--- src/rtl/argo_fifo_reader.sv ---
// rtl/argo_fifo_reader.sv - pulls words from an argo_fifo into a 2-entry skid buffer for a ready/valid consumer
module argo_fifo_reader #(
    parameter int DATA_WIDTH = 32,
    parameter int CNT_WIDTH  = 16
) (
    input  logic                  clk,
    input  logic                  rst,
    input  logic                  en,
    input  logic                  fifo_empty,
    output logic                  fifo_rd_en,
    input  logic [DATA_WIDTH-1:0] fifo_rd_data,
    output logic                  out_valid,
    input  logic                  out_ready,
    output logic [DATA_WIDTH-1:0] out_data,
    output logic [CNT_WIDTH-1:0]  word_count
);

    typedef enum logic [1:0] {
        EMPTY = 2'd0,
        ONE   = 2'd1,
        TWO   = 2'd2
    } occ_t;

    occ_t                  occ_q, occ_d;
    logic                  inflight_q, inflight_d;
    logic [DATA_WIDTH-1:0] head_q, head_d;
    logic [DATA_WIDTH-1:0] tail_q, tail_d;
    logic [CNT_WIDTH-1:0]  word_count_q, word_count_d;

    logic       pop;
    logic       push;
    logic [2:0] level;

    always_ff @(posedge clk or posedge rst) begin
        if (rst) begin
            occ_q <= EMPTY;
        end else begin
            occ_q <= occ_d;
        end
    end

    always_comb begin
        occ_d = occ_q;
        case (occ_q)
            EMPTY: if (push) occ_d = ONE;
            ONE: begin
                if (push && !pop)      occ_d = TWO;
                else if (!push && pop) occ_d = EMPTY;
            end
            TWO:     if (pop && !push) occ_d = ONE;
            default: occ_d = EMPTY;
        endcase
    end

    always_comb begin
        out_valid = (occ_q != EMPTY);
        pop       = out_valid && out_ready;
        push      = inflight_q;
        // Count the word already in flight so the buffer can never overflow.
        level      = {1'b0, occ_q} + {2'b00, inflight_q} - {2'b00, pop};
        fifo_rd_en = !rst && en && !fifo_empty && (level < 3'd2);
        out_data   = out_valid ? head_q : '0;
        word_count = word_count_q;
    end

    always_comb begin
        head_d       = head_q;
        tail_d       = tail_q;
        inflight_d   = fifo_rd_en;
        word_count_d = pop ? word_count_q + CNT_WIDTH'(1) : word_count_q;
        case (occ_q)
            EMPTY: if (push) head_d = fifo_rd_data;
            ONE: begin
                if (push && pop) head_d = fifo_rd_data;
                else if (push)   tail_d = fifo_rd_data;
            end
            TWO: begin
                if (pop) begin
                    head_d = tail_q;
                    if (push) tail_d = fifo_rd_data;
                end
            end
            default: ;
        endcase
    end

    always_ff @(posedge clk or posedge rst) begin
        if (rst) begin
            inflight_q   <= 1'b0;
            head_q       <= '0;
            tail_q       <= '0;
            word_count_q <= '0;
        end else begin
            inflight_q   <= inflight_d;
            head_q       <= head_d;
            tail_q       <= tail_d;
            word_count_q <= word_count_d;
        end
    end

endmodule
--- config.mk ---
export PLATFORM = ihp-sg13g2
export DESIGN_NAME = argo_fifo_reader
export DESIGN_NICKNAME = d
export VERILOG_FILES = /design/src/rtl/argo_fifo_reader.sv
export SDC_FILE = /design/constraint.sdc
export NUM_CORES = 1
export LEC_CHECK = 0
export BUFFER_PORTS_ARGS = -buffer_cell sg13g2_buf_2
export CAP_MARGIN = 30
export CELL_PAD_IN_SITES_DETAIL_PLACEMENT = 1
export CELL_PAD_IN_SITES_GLOBAL_PLACEMENT = 1
export CORE_MARGIN = 20
export CORE_UTILIZATION = 45
export CTS_BUF_LIST = sg13g2_buf_8
export CTS_CLUSTER_DIAMETER = 100
export CTS_CLUSTER_SIZE = 6
export DETAILED_ROUTE_END_ITERATION = 10
export GPL_TIMING_DRIVEN = 0
export PLACE_DENSITY = 0.82
export RECOVER_POWER = 100
export SYNTH_ARGS = -nofsm -noshare
export SYNTH_HDL_FRONTEND = slang
export SYNTH_SLANG_ARGS = --single-unit
--- constraint.sdc ---
create_clock -name clk -period 3.93 [get_ports clk]
set_clock_uncertainty 0.2 [all_clocks]
set_input_delay 0 -clock clk [delete_from_list [all_inputs] [get_ports clk]]
set_output_delay 0 -clock clk [all_outputs]
set_load 0.03 [all_outputs]
### Word level (Yosys, flattened, before mapping)

Cells that the tools add are included.

* flip-flop bits (word level): 83
* input bits: 37
* output and inout bits: 50
* logic and storage cells: 49

* $add $sub $neg: 3
* $lt $le $gt $ge: 1
* eq/ne operators: 8
* mux-type cells: 14
* reduce and logical (&&, ||, !) cells: 18

Operator list (number)
* 32-bit two-way mux: 7
* 32-bit case mux with 3 select lines: 1
* 32-bit case mux with 2 select lines: 1
* 16-bit by 1-bit adder with 16-bit output, second input constant: 1
* 2-bit != test, second input constant: 5
* 2-bit two-way mux: 4
* 1-bit logical AND: 7
* 2-bit case mux with 3 select lines: 1
* 3-bit AND reduction: 2
* 1-bit zero test: 4
* 4-bit AND reduction: 1
* 2-bit nonzero test: 2
* 2-bit by 1-bit adder with 3-bit output: 1
* 3-bit by 2-bit less-than comparator with 1-bit output, second input constant: 1
* 3-bit != test, second input constant: 1
* 3-bit nonzero test: 1
* 3-bit by 1-bit subtractor with 3-bit output: 1
* 2-bit by 1-bit == test with 1-bit output, second input constant: 1
* 2-bit == test, second input constant: 1
* 2-bit zero test: 1

### Depth between registers and ports, before layout

Gate-level depths: netlist (run 1).

* depth after elaboration: 6
* mapped depth: 6
* gate-level depth less buffers: 5

### Worst setup path before layout (run 1)

No wires, ideal clock.

* path kind: register to register
* start point: reg occ_q[0]
* end point: reg inflight_q
* setup time: 0.286 ns
* data arrival time: 0.838 ns
* data required time: 3.444 ns
* slack: 2.606 ns
* cell stages (with the launch flop): 4
* buffers on the path: 0
* clock period less this slack: 1.324 ns
* cells stage by stage: dfrbpq_1 o21ai_1 a21oi_1 nor4_1

* word-level cells in the longest chain between the ends: 5
* elaborated cells between the ends (all ways): 6
* classes of those cells: 2 x add/sub; 1 x order compare; 3 x reduce/logical

RTL lines
* from (decl): RTL line 24 `occ_t occ_q, occ_d;`
* from (signal assigned): RTL line 36 `occ_q <= EMPTY;`
* from (signal assigned): RTL line 38 `occ_q <= occ_d;`
* parallel branches: the longest is 2 deep, another holds 2-bit by 1-bit adder with 3-bit output
* 3-bit by 1-bit subtractor with 3-bit output (*): RTL line 60 `level = {1'b0, occ_q} + {2'b00, inflight_q} - {2'b00, pop};`
* 3-bit by 2-bit less-than comparator with 1-bit output (*): RTL line 61 `fifo_rd_en = !rst && en && !fifo_empty && (level < 3'd2);`
* 1-bit logical AND (*): RTL line 61
* named net fifo_rd_en: RTL line 10 `output logic fifo_rd_en,`
* to (signal assigned): RTL line 94 `inflight_q <= inflight_d;`
* to (decl): RTL line 25 `logic inflight_q, inflight_d;`

Mark *: on every way through the listed nets, which the timed path passes.
A chain may end at the register's enable or synchronous reset.

### Worst setup path after layout (run 1)

* start point: reg occ_q[1]
* end point: reg head_q[15]

* word-level cells in the longest chain between the ends: 5
* elaborated cells between the ends (all ways): 12
* classes of those cells: 5 x eq/ne; 1 x mux; 6 x reduce/logical

RTL lines
* 2-bit nonzero test: RTL line 56 `out_valid = (occ_q != EMPTY);`
* 1-bit logical AND: RTL line 57 `pop = out_valid && out_ready;`
* 1-bit logical AND: RTL line 74 `if (push && pop) head_d = fifo_rd_data;`
* 2-bit != test (no source line)
* 4-bit AND reduction (no source line)
* to (signal assigned): RTL line 90 `head_q <= '0;`
* to (signal assigned): RTL line 95 `head_q <= head_d;`
* to (decl): RTL line 26 `logic [DATA_WIDTH-1:0] head_q, head_d;`

Several ways; a longest one is shown, not always the timed one.

==> reports/metrics.csv, run 1 <==
metric,value,unit
peakVddDrop,5.19,mV
io_pins,87,
core,0.0151,mm²
worstSetupStartpointType,flop,
powerDensity,281,mW/mm²
hold_violations,0,
fin_ws,2.16,ns
antenna_found_initial,0,
cts.path.max_buffers,2,
setup_viol,0,
synth.ff_latch_count,83,
synth.top_cell.area_share,57.6,%
numCtsBuffers,17,
synth.most_common_cell,mux2_1,
dp_slack,2.26,ns
die_x,165,µm
die_area,0.0273,mm²
layout_min_cycle_time,1.77,ns
worstHoldStart,rst,
avgSynthCellArea,23.8,µm²
post-cts-setup-buffers,0,
drive_above_1_share,11.3,%
hold_class,primary input to output pin,
gp_congestion,0.514,
fin_tns_setup,0,ns
drt-pass1-iter-count,6,
rows,32,
cts.sinks,83,
wirelength,14.5,mm
avgViaCountPerCell,5.79,
drtIter0Drc,89,
min_period_over_period,45.0,%
slew_viol_final,0,
tightestPinTransition,0.533,ns
port-buffer-count,85,
cp.required,3.83,ns
cts_root_buffer,buf_8,
hpwlAfterDp,10.6,mm
grt_usage,7.49,%
criticalPathCategory,flop to flop,
yosysSeqAreaShare,57.6,%
tap_cells,0,
clkSlewWorstSetupHoldPaths,0.03,ns
yosysTopAreaCell,dfrbpq_1,
rsz0062_at_grt,false,
antenna_left,0,
clk_latency,0.23,ns
wl_metal2,8.29,mm
diodes,0,
dr_wl_metal4,117,µm
grt_pass1_wl,22.6,mm
arrival,1.67,ns
synthTopCellsByCount,"mux2_1, dfrbpq_1, and2_1",
grt_max_degree,17,
grt_pass1_vias,3142,
syn2layout_area_growth,25.4,%
drv_fanout,1,
vias,2756,
die_y,165,µm
start_util,46.8,%
outcome,finished with violations,
critPathLaunch,occ_q[1]$_DFFE_PP0P_,
synthesis.nets,334,
layout.nets,502,
syn_area,0.00706,mm²
drcViolationCount,0,
synth.distinct_cells,24,
routedWlPerCell,30.4,µm
holdWs,0.0529,ns
fmax,0.566,GHz
path_max_fanout,8,
synth_top_flop_cell,dfrbpq_1,
fin_total_pwr,2.49,mW
grt_overflow_total,0,
maxCapViolCount,0,
reg2reg_from,occ_q[1]$_DFFE_PP0P_,
dr_wl_metal3,6.08,mm
violations,max-fanout violations,
yosys-top-cells-area,"dfrbpq_1, mux2_1, and2_1",
h-tree-depth,4,
cts_tree,built,
yosys_warnings,1,
max-slew-margin-rel,78.7,%
worstSetupEndpointType,flop,
synth_cells,297,
leakage,408,nW
-- cell usage in the layout, fill, tap and decap left out, drive strengths merged --
| master | instances |
|---|---|
| o21ai | 7 |
| nand2b | 2 |
| mux2 | 96 |
| and2 | 36 |
| nand3 | 3 |
| nor2b | 2 |
| nor3 | 4 |
| dfrbpq | 83 |
| or4 | 1 |
| xnor2 | 13 |
| nand2 | 9 |
| inv | 20 |
| nor4 | 4 |
| xor2 | 3 |
| dlygate4sd3 | 35 |
| nor2 | 2 |
| a21oi | 4 |
| nand4 | 5 |
| buf | 147 |
-- registers in the layout, summed over array words and instances, names as in the netlist --
register,cells
head_q,32
tail_q,32
word_count,16
occ_q,2
inflight_q,1
-- metrics by stage --
stage | area (µm²) | instances | util, %
finish | 8850 | 476 | 58.7
global route | 8850 | 476 | 58.7
CTS | 9080 | 476 | 60.2
detailed placement | 8040 | 411 | 53.3
global placement | 7830 | 382 | 51.9
floorplan | 7060 | 297 | -
-- final timing paths --
check,endpoint,slack (ns),cells after the start
worst max-delay path,head_q[15]$_DFFE_PP0P_,2.16,7
worst min-delay path,fifo_rd_en,0.05,3
worst max register to register,head_q[15]$_DFFE_PP0P_,2.16,7
worst min register to register,word_count[15]$_DFFE_PP0P_,0.08,1
max in group asynchronous,head_q[7]$_DFFE_PP0P_,3.12,5
min in group asynchronous,word_count[3]$_DFFE_PP0P_,0.09,3
-- report_power, final --
| part | switching, mW | internal [mW] | total [mW] |
|---|---|---|---|
| sequential | 0.0895 | 1.45 | 1.54 |
| combinational | 0.195 | 0.204 | 0.400 |
| clock | 0.227 | 0.325 | 0.552 |
| total | 0.512 | 1.98 | 2.49 |
-- worst max-delay path, stage by stage (launching register included) --
cell	delay [ns]
dfrbpq_1	0.26
nor2b_1	0.23
o21ai_1	0.11
o21ai_1	0.05
buf_1	0.16
buf_1	0.15
buf_1	0.26
mux2_1	0.22
-- kinds of logic after synthesis --
family / share of synthesized area [%]
AO/OA/AOI/OAI: 1.41
XOR/XNOR: 3.29
buffers and inverters: 4.01
flip-flops: 57.6
multiplexers: 24.7
AND/OR/NAND/NOR: 9.02
-- timing repair --
item                      in CTS  in global routing
gates resized for setup        0                  0
hold buffers                  35                  0
hold endpoints to repair      83                  0
-- layout make-up --
type / count / area, µm²
Buffer: 16 / 120
Clock buffer: 17 / 401
Clock inverter: 13 / 70.8
Fill cell: 943 / 6240
Inverter: 7 / 43.5
Multi-Input combinational cell: 191 / 2690
Sequential cell: 83 / 4070
Timing Repair Buffer: 149 / 1460
-- metal layers --
layer / GRT usage (%) / share of wire (%) / vias to the layer above
Metal5: 0 / 0 / -
Metal4: 0 / 0.81 / 0
Metal3: 11.4 / 42 / 17
Metal2: 19.5 / 57 / 1285
Metal1: - / - / 1454
Note: power is estimated with default switching activity, not from simulation.
==> run 2, diff against run 1 <==
--- a/config.mk
+++ b/config.mk
@@ -10,13 +10,13 @@
 export CELL_PAD_IN_SITES_DETAIL_PLACEMENT = 1
 export CELL_PAD_IN_SITES_GLOBAL_PLACEMENT = 1
 export CORE_MARGIN = 20
-export CORE_UTILIZATION = 45
+export CORE_UTILIZATION = 42
 export CTS_BUF_LIST = sg13g2_buf_8
 export CTS_CLUSTER_DIAMETER = 100
 export CTS_CLUSTER_SIZE = 6
 export DETAILED_ROUTE_END_ITERATION = 10
 export GPL_TIMING_DRIVEN = 0
-export PLACE_DENSITY = 0.82
+export PLACE_DENSITY = 0.81
 export RECOVER_POWER = 100
 export SYNTH_ARGS = -nofsm -noshare
 export SYNTH_HDL_FRONTEND = slang
==> constraint.sdc (replaced) <==
create_clock -name clk -period 1.5 [get_ports clk]
set_clock_uncertainty 0.2 [all_clocks]
set_input_delay 0 -clock clk [delete_from_list [all_inputs] [get_ports clk]]
set_output_delay 0 -clock clk [all_outputs]
set_load 0.03 [all_outputs]
==> run 2 against run 1 <==
The flow still finishes with violations (max-fanout violations). Register-to-register slack worse by 2.1 ns. Cell count grew 0.21%. Power grew to 2.6 times the previous value. Via count shrank 0.47%. Non-clock buffer count up 1. Final area up 3.5%. Critical path depth rose by 2. First-iteration DRC count increased by 16%. Wire length down 0.73%. Largest power group unchanged.
==> reports/metrics.csv, run 2 (same netlist as run 1, synthesis figures left out) <==
metric,value,unit,change
worstSetupStartpointType,primary input,,
final_common_cell,mux2_1,,
avgViaCountPerCell,5.75,,-0.68%
gp_congestion,0.513,,-0.19%
rows,33,,+3.1%
layout_min_cycle_time,1.45,ns,
drv_fanout,1,,unchanged
slowest_delay,0.39,ns,+0.13 ns
worstSetupEndpointType,flop,,
drcViolationCount,0,,unchanged
cp.required,1.41,ns,-2.42 ns
die_y,170,µm,+2.7%
syn2layout_area_growth,29.8,%,
worstPathCellList,dlygate4sd3_1 -> buf_8 -> buf_1 -> and2_1 -> o21ai_1 -> buf_4 -> buf_8 -> buf_2 -> mux2_1,,
antenna_found_initial,0,,unchanged
drive_above_1_share,25.4,%,+14 points
antenna_left,0,,unchanged
cpLargestDelayFamily,buffers and inverters,,
core,0.0161,mm²,+6.7%
drtIter0Drc,103,,+16%
powerDensity,719,mW/mm²,+160%
h-tree-depth,4,,unchanged
grt_overflow_total,0,,unchanged
fin_total_pwr,6.59,mW,+160%
min_period_over_period,96.8,%,
grt_max_degree,17,,unchanged
die_area,0.0288,mm²,+5.4%
hold_violations,0,,unchanged
routedWlPerCell,30.1,µm,-0.94%
violations,max-fanout violations,,
cts.path.max_buffers,2,,unchanged
final_cell_mix,"mux2_1, buf_2, dfrbpq_1",,
path_buf_inv,6,,+3
hold_class,primary input to output pin,,
arrival,1.36,ns,-0.31 ns
die_x,170,µm,+2.7%
cts.sinks,83,,unchanged
tightestPinTransition,0.280,ns,-0.253 ns
wirelength,14.4,mm,-0.73%
start_util,43.8,%,-2.9 points
criticalPathCategory,primary input to flop,,
fmax,0.689,GHz,
numCtsBuffers,17,,unchanged
grt_pass1_vias,3163,,+0.67%
grt_usage,7.06,%,-0.43 points
clk_latency,0.23,ns,about the same
slew_viol_final,0,,unchanged
dp_cells,410,,-0.24%
cts_tree,built,,
hpwlAfterDp,10.9,mm,+2.0%
max-slew-margin-rel,88.8,%,+10 points
fin_cells,477,,+0.21%
peakVddDrop,9.46,mV,+82%
port-buffer-count,85,,unchanged
path_max_fanout,8,,unchanged
vias,2743,,-0.47%
clkSlewWorstSetupHoldPaths,0.03,ns,about the same
critPathMostFrequentCell,buf_8,,
setup_viol,0,,unchanged
drt-pass1-iter-count,4,,-2
cp_slowest_cell,dlygate4sd3_1,,
maxCapViolCount,0,,unchanged
outcome,finished with violations,,
layout.nets,503,,+0.20%
reg2reg_setup_slack,0.07,ns,-2.09 ns
io_pins,87,,unchanged
cts_root_buffer,buf_8,,
diodes,0,,unchanged
grt_pass1_wl,22.5,mm,-0.23%
tap_cells,0,,unchanged
leakage,467,nW,+14%
==> run 2: cell types whose count changed in the layout (fill, tap and decap cells not counted), moves of 3 or more <==
cell | previous run | this run
buf_4 | 0 | 9
buf_2 | 36 | 80
buf_1 | 94 | 33
buf_8 | 17 | 24
dfrbpq_2 | 0 | 3
dfrbpq_1 | 83 | 80
==> run 2: layer usage <==
layer   up-vias  global-route usage (%)  wire length (µm)
Metal5        -                       0                 0
Metal4        0                       0                 1
Metal3        2                    10.4              5970
Metal2     1292                    18.9              8400
Metal1     1449                       -                 -
==> run 2: worst paths after layout <==
path	start	to	cells past startpoint
max	out_ready	tail_q[11]$_DFFE_PP0P_	9
max reg2reg	occ_q[1]$_DFFE_PP0P_	tail_q[11]$_DFFE_PP0P_	7
min in group asynchronous	rst	tail_q[2]$_DFFE_PP0P_	4
min	en	fifo_rd_en	4
min reg2reg	word_count[15]$_DFFE_PP0P_	word_count[15]$_DFFE_PP0P_	1
max in group asynchronous	rst	tail_q[22]$_DFFE_PP0P_	6
==> run 2: tightest hold or removal path: stages <==
cell,delay (ns)
buf_2,0.06
inv_1,0.03
nor4_1,0.05
buf_2,0.11
==> run 2: cell type report <==
type / count / area, µm²
buffer: 15 / 249
fill: 965 / 6940
clock inverter: 13 / 70.8
sequential: 83 / 4070
multi-input combinational: 191 / 2710
inverter: 7 / 43.5
timing repair buffer: 151 / 1620
clock buffer: 17 / 401
==> run 2: timing repair <==
action / 4_1_cts / 5_1_grt
setup buffers: 1 / 0
hold endpoints to repair: 87 / 0
pin swaps: 0 / 0
gates resized for setup: 17 / 12
hold buffers: 37 / 0
setup endpoints to repair: 75 / 67
==> run 2: power by group <==
| group | total, mW | internal (mW) | switching, mW |
|---|---|---|---|
| combinational | 1.12 | 0.603 | 0.514 |
| sequential | 4.04 | 3.80 | 0.232 |
| clock | 1.44 | 0.851 | 0.592 |
| total | 6.59 | 5.26 | 1.34 |
==> run 2: through the flow <==
step	setup WS, ns	util (%)	hold slack [ns]	TNS, ns	area (µm²)
4_1_cts	0.0185	56.8	0.0475	0	9150
2_1_floorplan	0.176	-	-0.113	0	7060
3_3_place_gp	-0.00824	48.6	-0.0585	-0.119	7830
5_1_grt	-0.000208	56.9	0.0714	-0.000208	9170
3_5_place_dp	-0.193	49.9	-0.0574	-6.88	8040
6_report	0.0481	56.9	0.0451	0	9170
==> run 3, diff against run 2 <==
==> constraint.sdc (replaced) <==
create_clock -name clk -period 1.5 [get_ports clk]
set_clock_uncertainty 0.2 [all_clocks]
set_input_delay 0.45 -clock clk [delete_from_list [all_inputs] [get_ports clk]]
set_output_delay 0.45 -clock clk [all_outputs]
set_load 0.03 [all_outputs]
==> run 3 against run 2 <==
Flip-flop and latch count stayed put. Critical path type is now flop to output pin. Power is 3.8% higher. Die area stayed put. The flow finishes with violations (max-fanout violations, negative setup slack). Largest power group unchanged. Worst setup slack worse by 0.18 ns.
==> reports/metrics.csv, run 3 (same netlist as run 1, synthesis figures left out) <==
metric,value,unit,change
arrival,0.99,ns,-0.37 ns
grt_pass1_vias,3008,,-4.9%
wl_metal2,8.40,mm,about the same
wirelength,14.5,mm,+0.70%
gp_congestion,0.509,,-0.80%
grt_max_degree,17,,unchanged
leakage,469,nW,+0.46%
clk_latency,0.23,ns,about the same
hold_class,flop to flop,,
slowest_delay,0.19,ns,-0.20 ns
drcViolationCount,0,,unchanged
die_y,170,µm,unchanged
cp_slowest_cell,dfrbpq_2,,
violations,"max-fanout violations, negative setup slack",,
io_pins,87,,unchanged
max-slew-margin-rel,88.7,%,-0.090 points
drive_above_1_share,32.8,%,+7.5 points
layout_min_cycle_time,1.64,ns,+0.183 ns
start_util,43.8,%,unchanged
die_area,0.0288,mm²,unchanged
min_period_over_period,109,%,+12 points
drv_fanout,1,,unchanged
hpwlAfterDp,10.8,mm,-0.60%
die_x,170,µm,unchanged
grt_usage,6.92,%,-0.14 points
final_area,0.00936,mm²,+2.2%
final_common_cell,mux2_1,,
diodes,0,,unchanged
tightestPinTransition,0.282,ns,+0.00226 ns
critPathMostFrequentCell,buf_16,,
dr_wl_metal3,6.01,mm,+0.69%
path_max_fanout,8,,unchanged
h-tree-depth,4,,unchanged
powerDensity,731,mW/mm²,+1.6%
fin_ws,-0.135,ns,-0.183 ns
criticalPathCategory,flop to output pin,,
rows,33,,unchanged
grt_overflow_total,0,,unchanged
maxCapViolCount,0,,unchanged
syn2layout_area_growth,32.6,%,
worstSetupEndpointType,output pin,,
drtIter0Drc,146,,+42%
antenna_left,0,,unchanged
rsz0062_at_grt,true,,
clkSlewWorstSetupHoldPaths,0.03,ns,about the same
port-buffer-count,85,,unchanged
fmax,0.612,GHz,-11%
cts_root_buffer,buf_8,,
setup_viol,34,,+34
reg2reg_setup_slack,0.01,ns,-0.06 ns
vias,2668,,-2.7%
cts.sinks,83,,unchanged
fillers,930,,-3.6%
drt-pass1-iter-count,4,,unchanged
fin_total_pwr,6.84,mW,+3.8%
avgViaCountPerCell,5.84,,+1.5%
peakVddDrop,6.69,mV,-29%
core,0.0161,mm²,unchanged
layout.nets,483,,-4.0%
antenna_found_initial,0,,unchanged
dr_wl_metal4,63,µm,+6200%
grt_pass1_wl,21.8,mm,-3.2%
worstPathCellList,nor2_2 -> inv_4 -> buf_16 -> buf_16 -> buf_16 -> and2_1 -> buf_4,,
worstSetupStartpointType,flop,,
cp.required,0.85,ns,-0.56 ns
final_cell_mix,"mux2_1, dfrbpq_1, buf_2",,
slew_viol_final,0,,unchanged
hold_violations,0,,unchanged
outcome,finished with violations,,
tap_cells,0,,unchanged
cts_tree,built,,
numCtsBuffers,17,,unchanged
cts.path.max_buffers,2,,unchanged
routedWlPerCell,31.7,µm,+5.1%
place_area,0.00806,mm²,+0.27%
[run 3: cell count changes in the layout (fill, tap and decap cells not counted), moves of 4 or more]
cell	before	now
buf_4	9	34
buf_2	80	57
buf_8	24	34
and2_2	0	5
buf_1	33	29
and2_1	36	31
buf_16	0	9
dlygate4sd3_1	37	0
[run 3: layer usage]
| layer | share of wire (%) | global-route usage [%] | vias up |
|---|---|---|---|
| Metal5 | 0 | 0 | - |
| Metal4 | 0.44 | 0 | 0 |
| Metal3 | 42 | 10.2 | 12 |
| Metal2 | 58 | 18.5 | 1244 |
| Metal1 | - | - | 1412 |
[run 3: worst paths after layout]
check,start,to,cells past startpoint
setup / recovery,occ_q[0]$_DFFE_PP0P_,out_data[28],7
hold / removal,word_count[15]$_DFFE_PP0P_,word_count[15]$_DFFE_PP0P_,1
setup reg to reg,occ_q[1]$_DFFE_PP0P_,head_q[23]$_DFFE_PP0P_,8
hold reg to reg,word_count[15]$_DFFE_PP0P_,word_count[15]$_DFFE_PP0P_,1
max in group asynchronous,rst,tail_q[13]$_DFFE_PP0P_,6
min in group asynchronous,rst,word_count[5]$_DFFE_PP0P_,4
[run 3: final cells by class]
type	count	area [µm²]	share of cell area, %
clock inverters	13	70.8	0.756
plain buffers	15	357	3.82
multi-input cells	191	2740	29.3
clock buffers	17	401	4.28
flip-flops and latches	83	4070	43.5
inverters	7	49.0	0.523
repair buffers	131	1670	17.9
[run 3: repair_timing]
| action | 4_1_cts | 5_1_grt |
|---|---|---|
| hold buffers | 0 | 0 |
| setup endpoints to repair | 85 | 83 |
| resized for setup | 86 | 19 |
| pin swaps | 5 | 2 |
| setup buffers | 7 | 10 |
[run 3: critical path, delay by kind of cell, from the launching register on]
kind | cells | cell delay, ns
buf+inv | 5 | 0.37
flops | 1 | 0.19
simple gates | 2 | 0.18
[run 3: stage by stage]
stage	std cells	hold WS [ns]	setup TNS, ns	setup slack (ns)	util (%)
2_1_floorplan	297	0.0979	0	0.0210	-
3_3_place_gp	382	0.0662	-1.70	-0.0851	48.7
3_5_place_dp	411	0.0753	-31.86	-0.397	50.0
4_1_cts	448	0.0863	-4.19	-0.143	56.8
5_1_grt	457	0.0910	-8.46	-0.204	58.1
6_report	457	0.0802	-3.72	-0.135	58.1
[run 3: report_power, final]
part / switching (mW) / total [mW] / internal, mW
logic: 0.553 / 1.35 / 0.795
clock network: 0.612 / 1.46 / 0.851
registers: 0.231 / 4.03 / 3.80
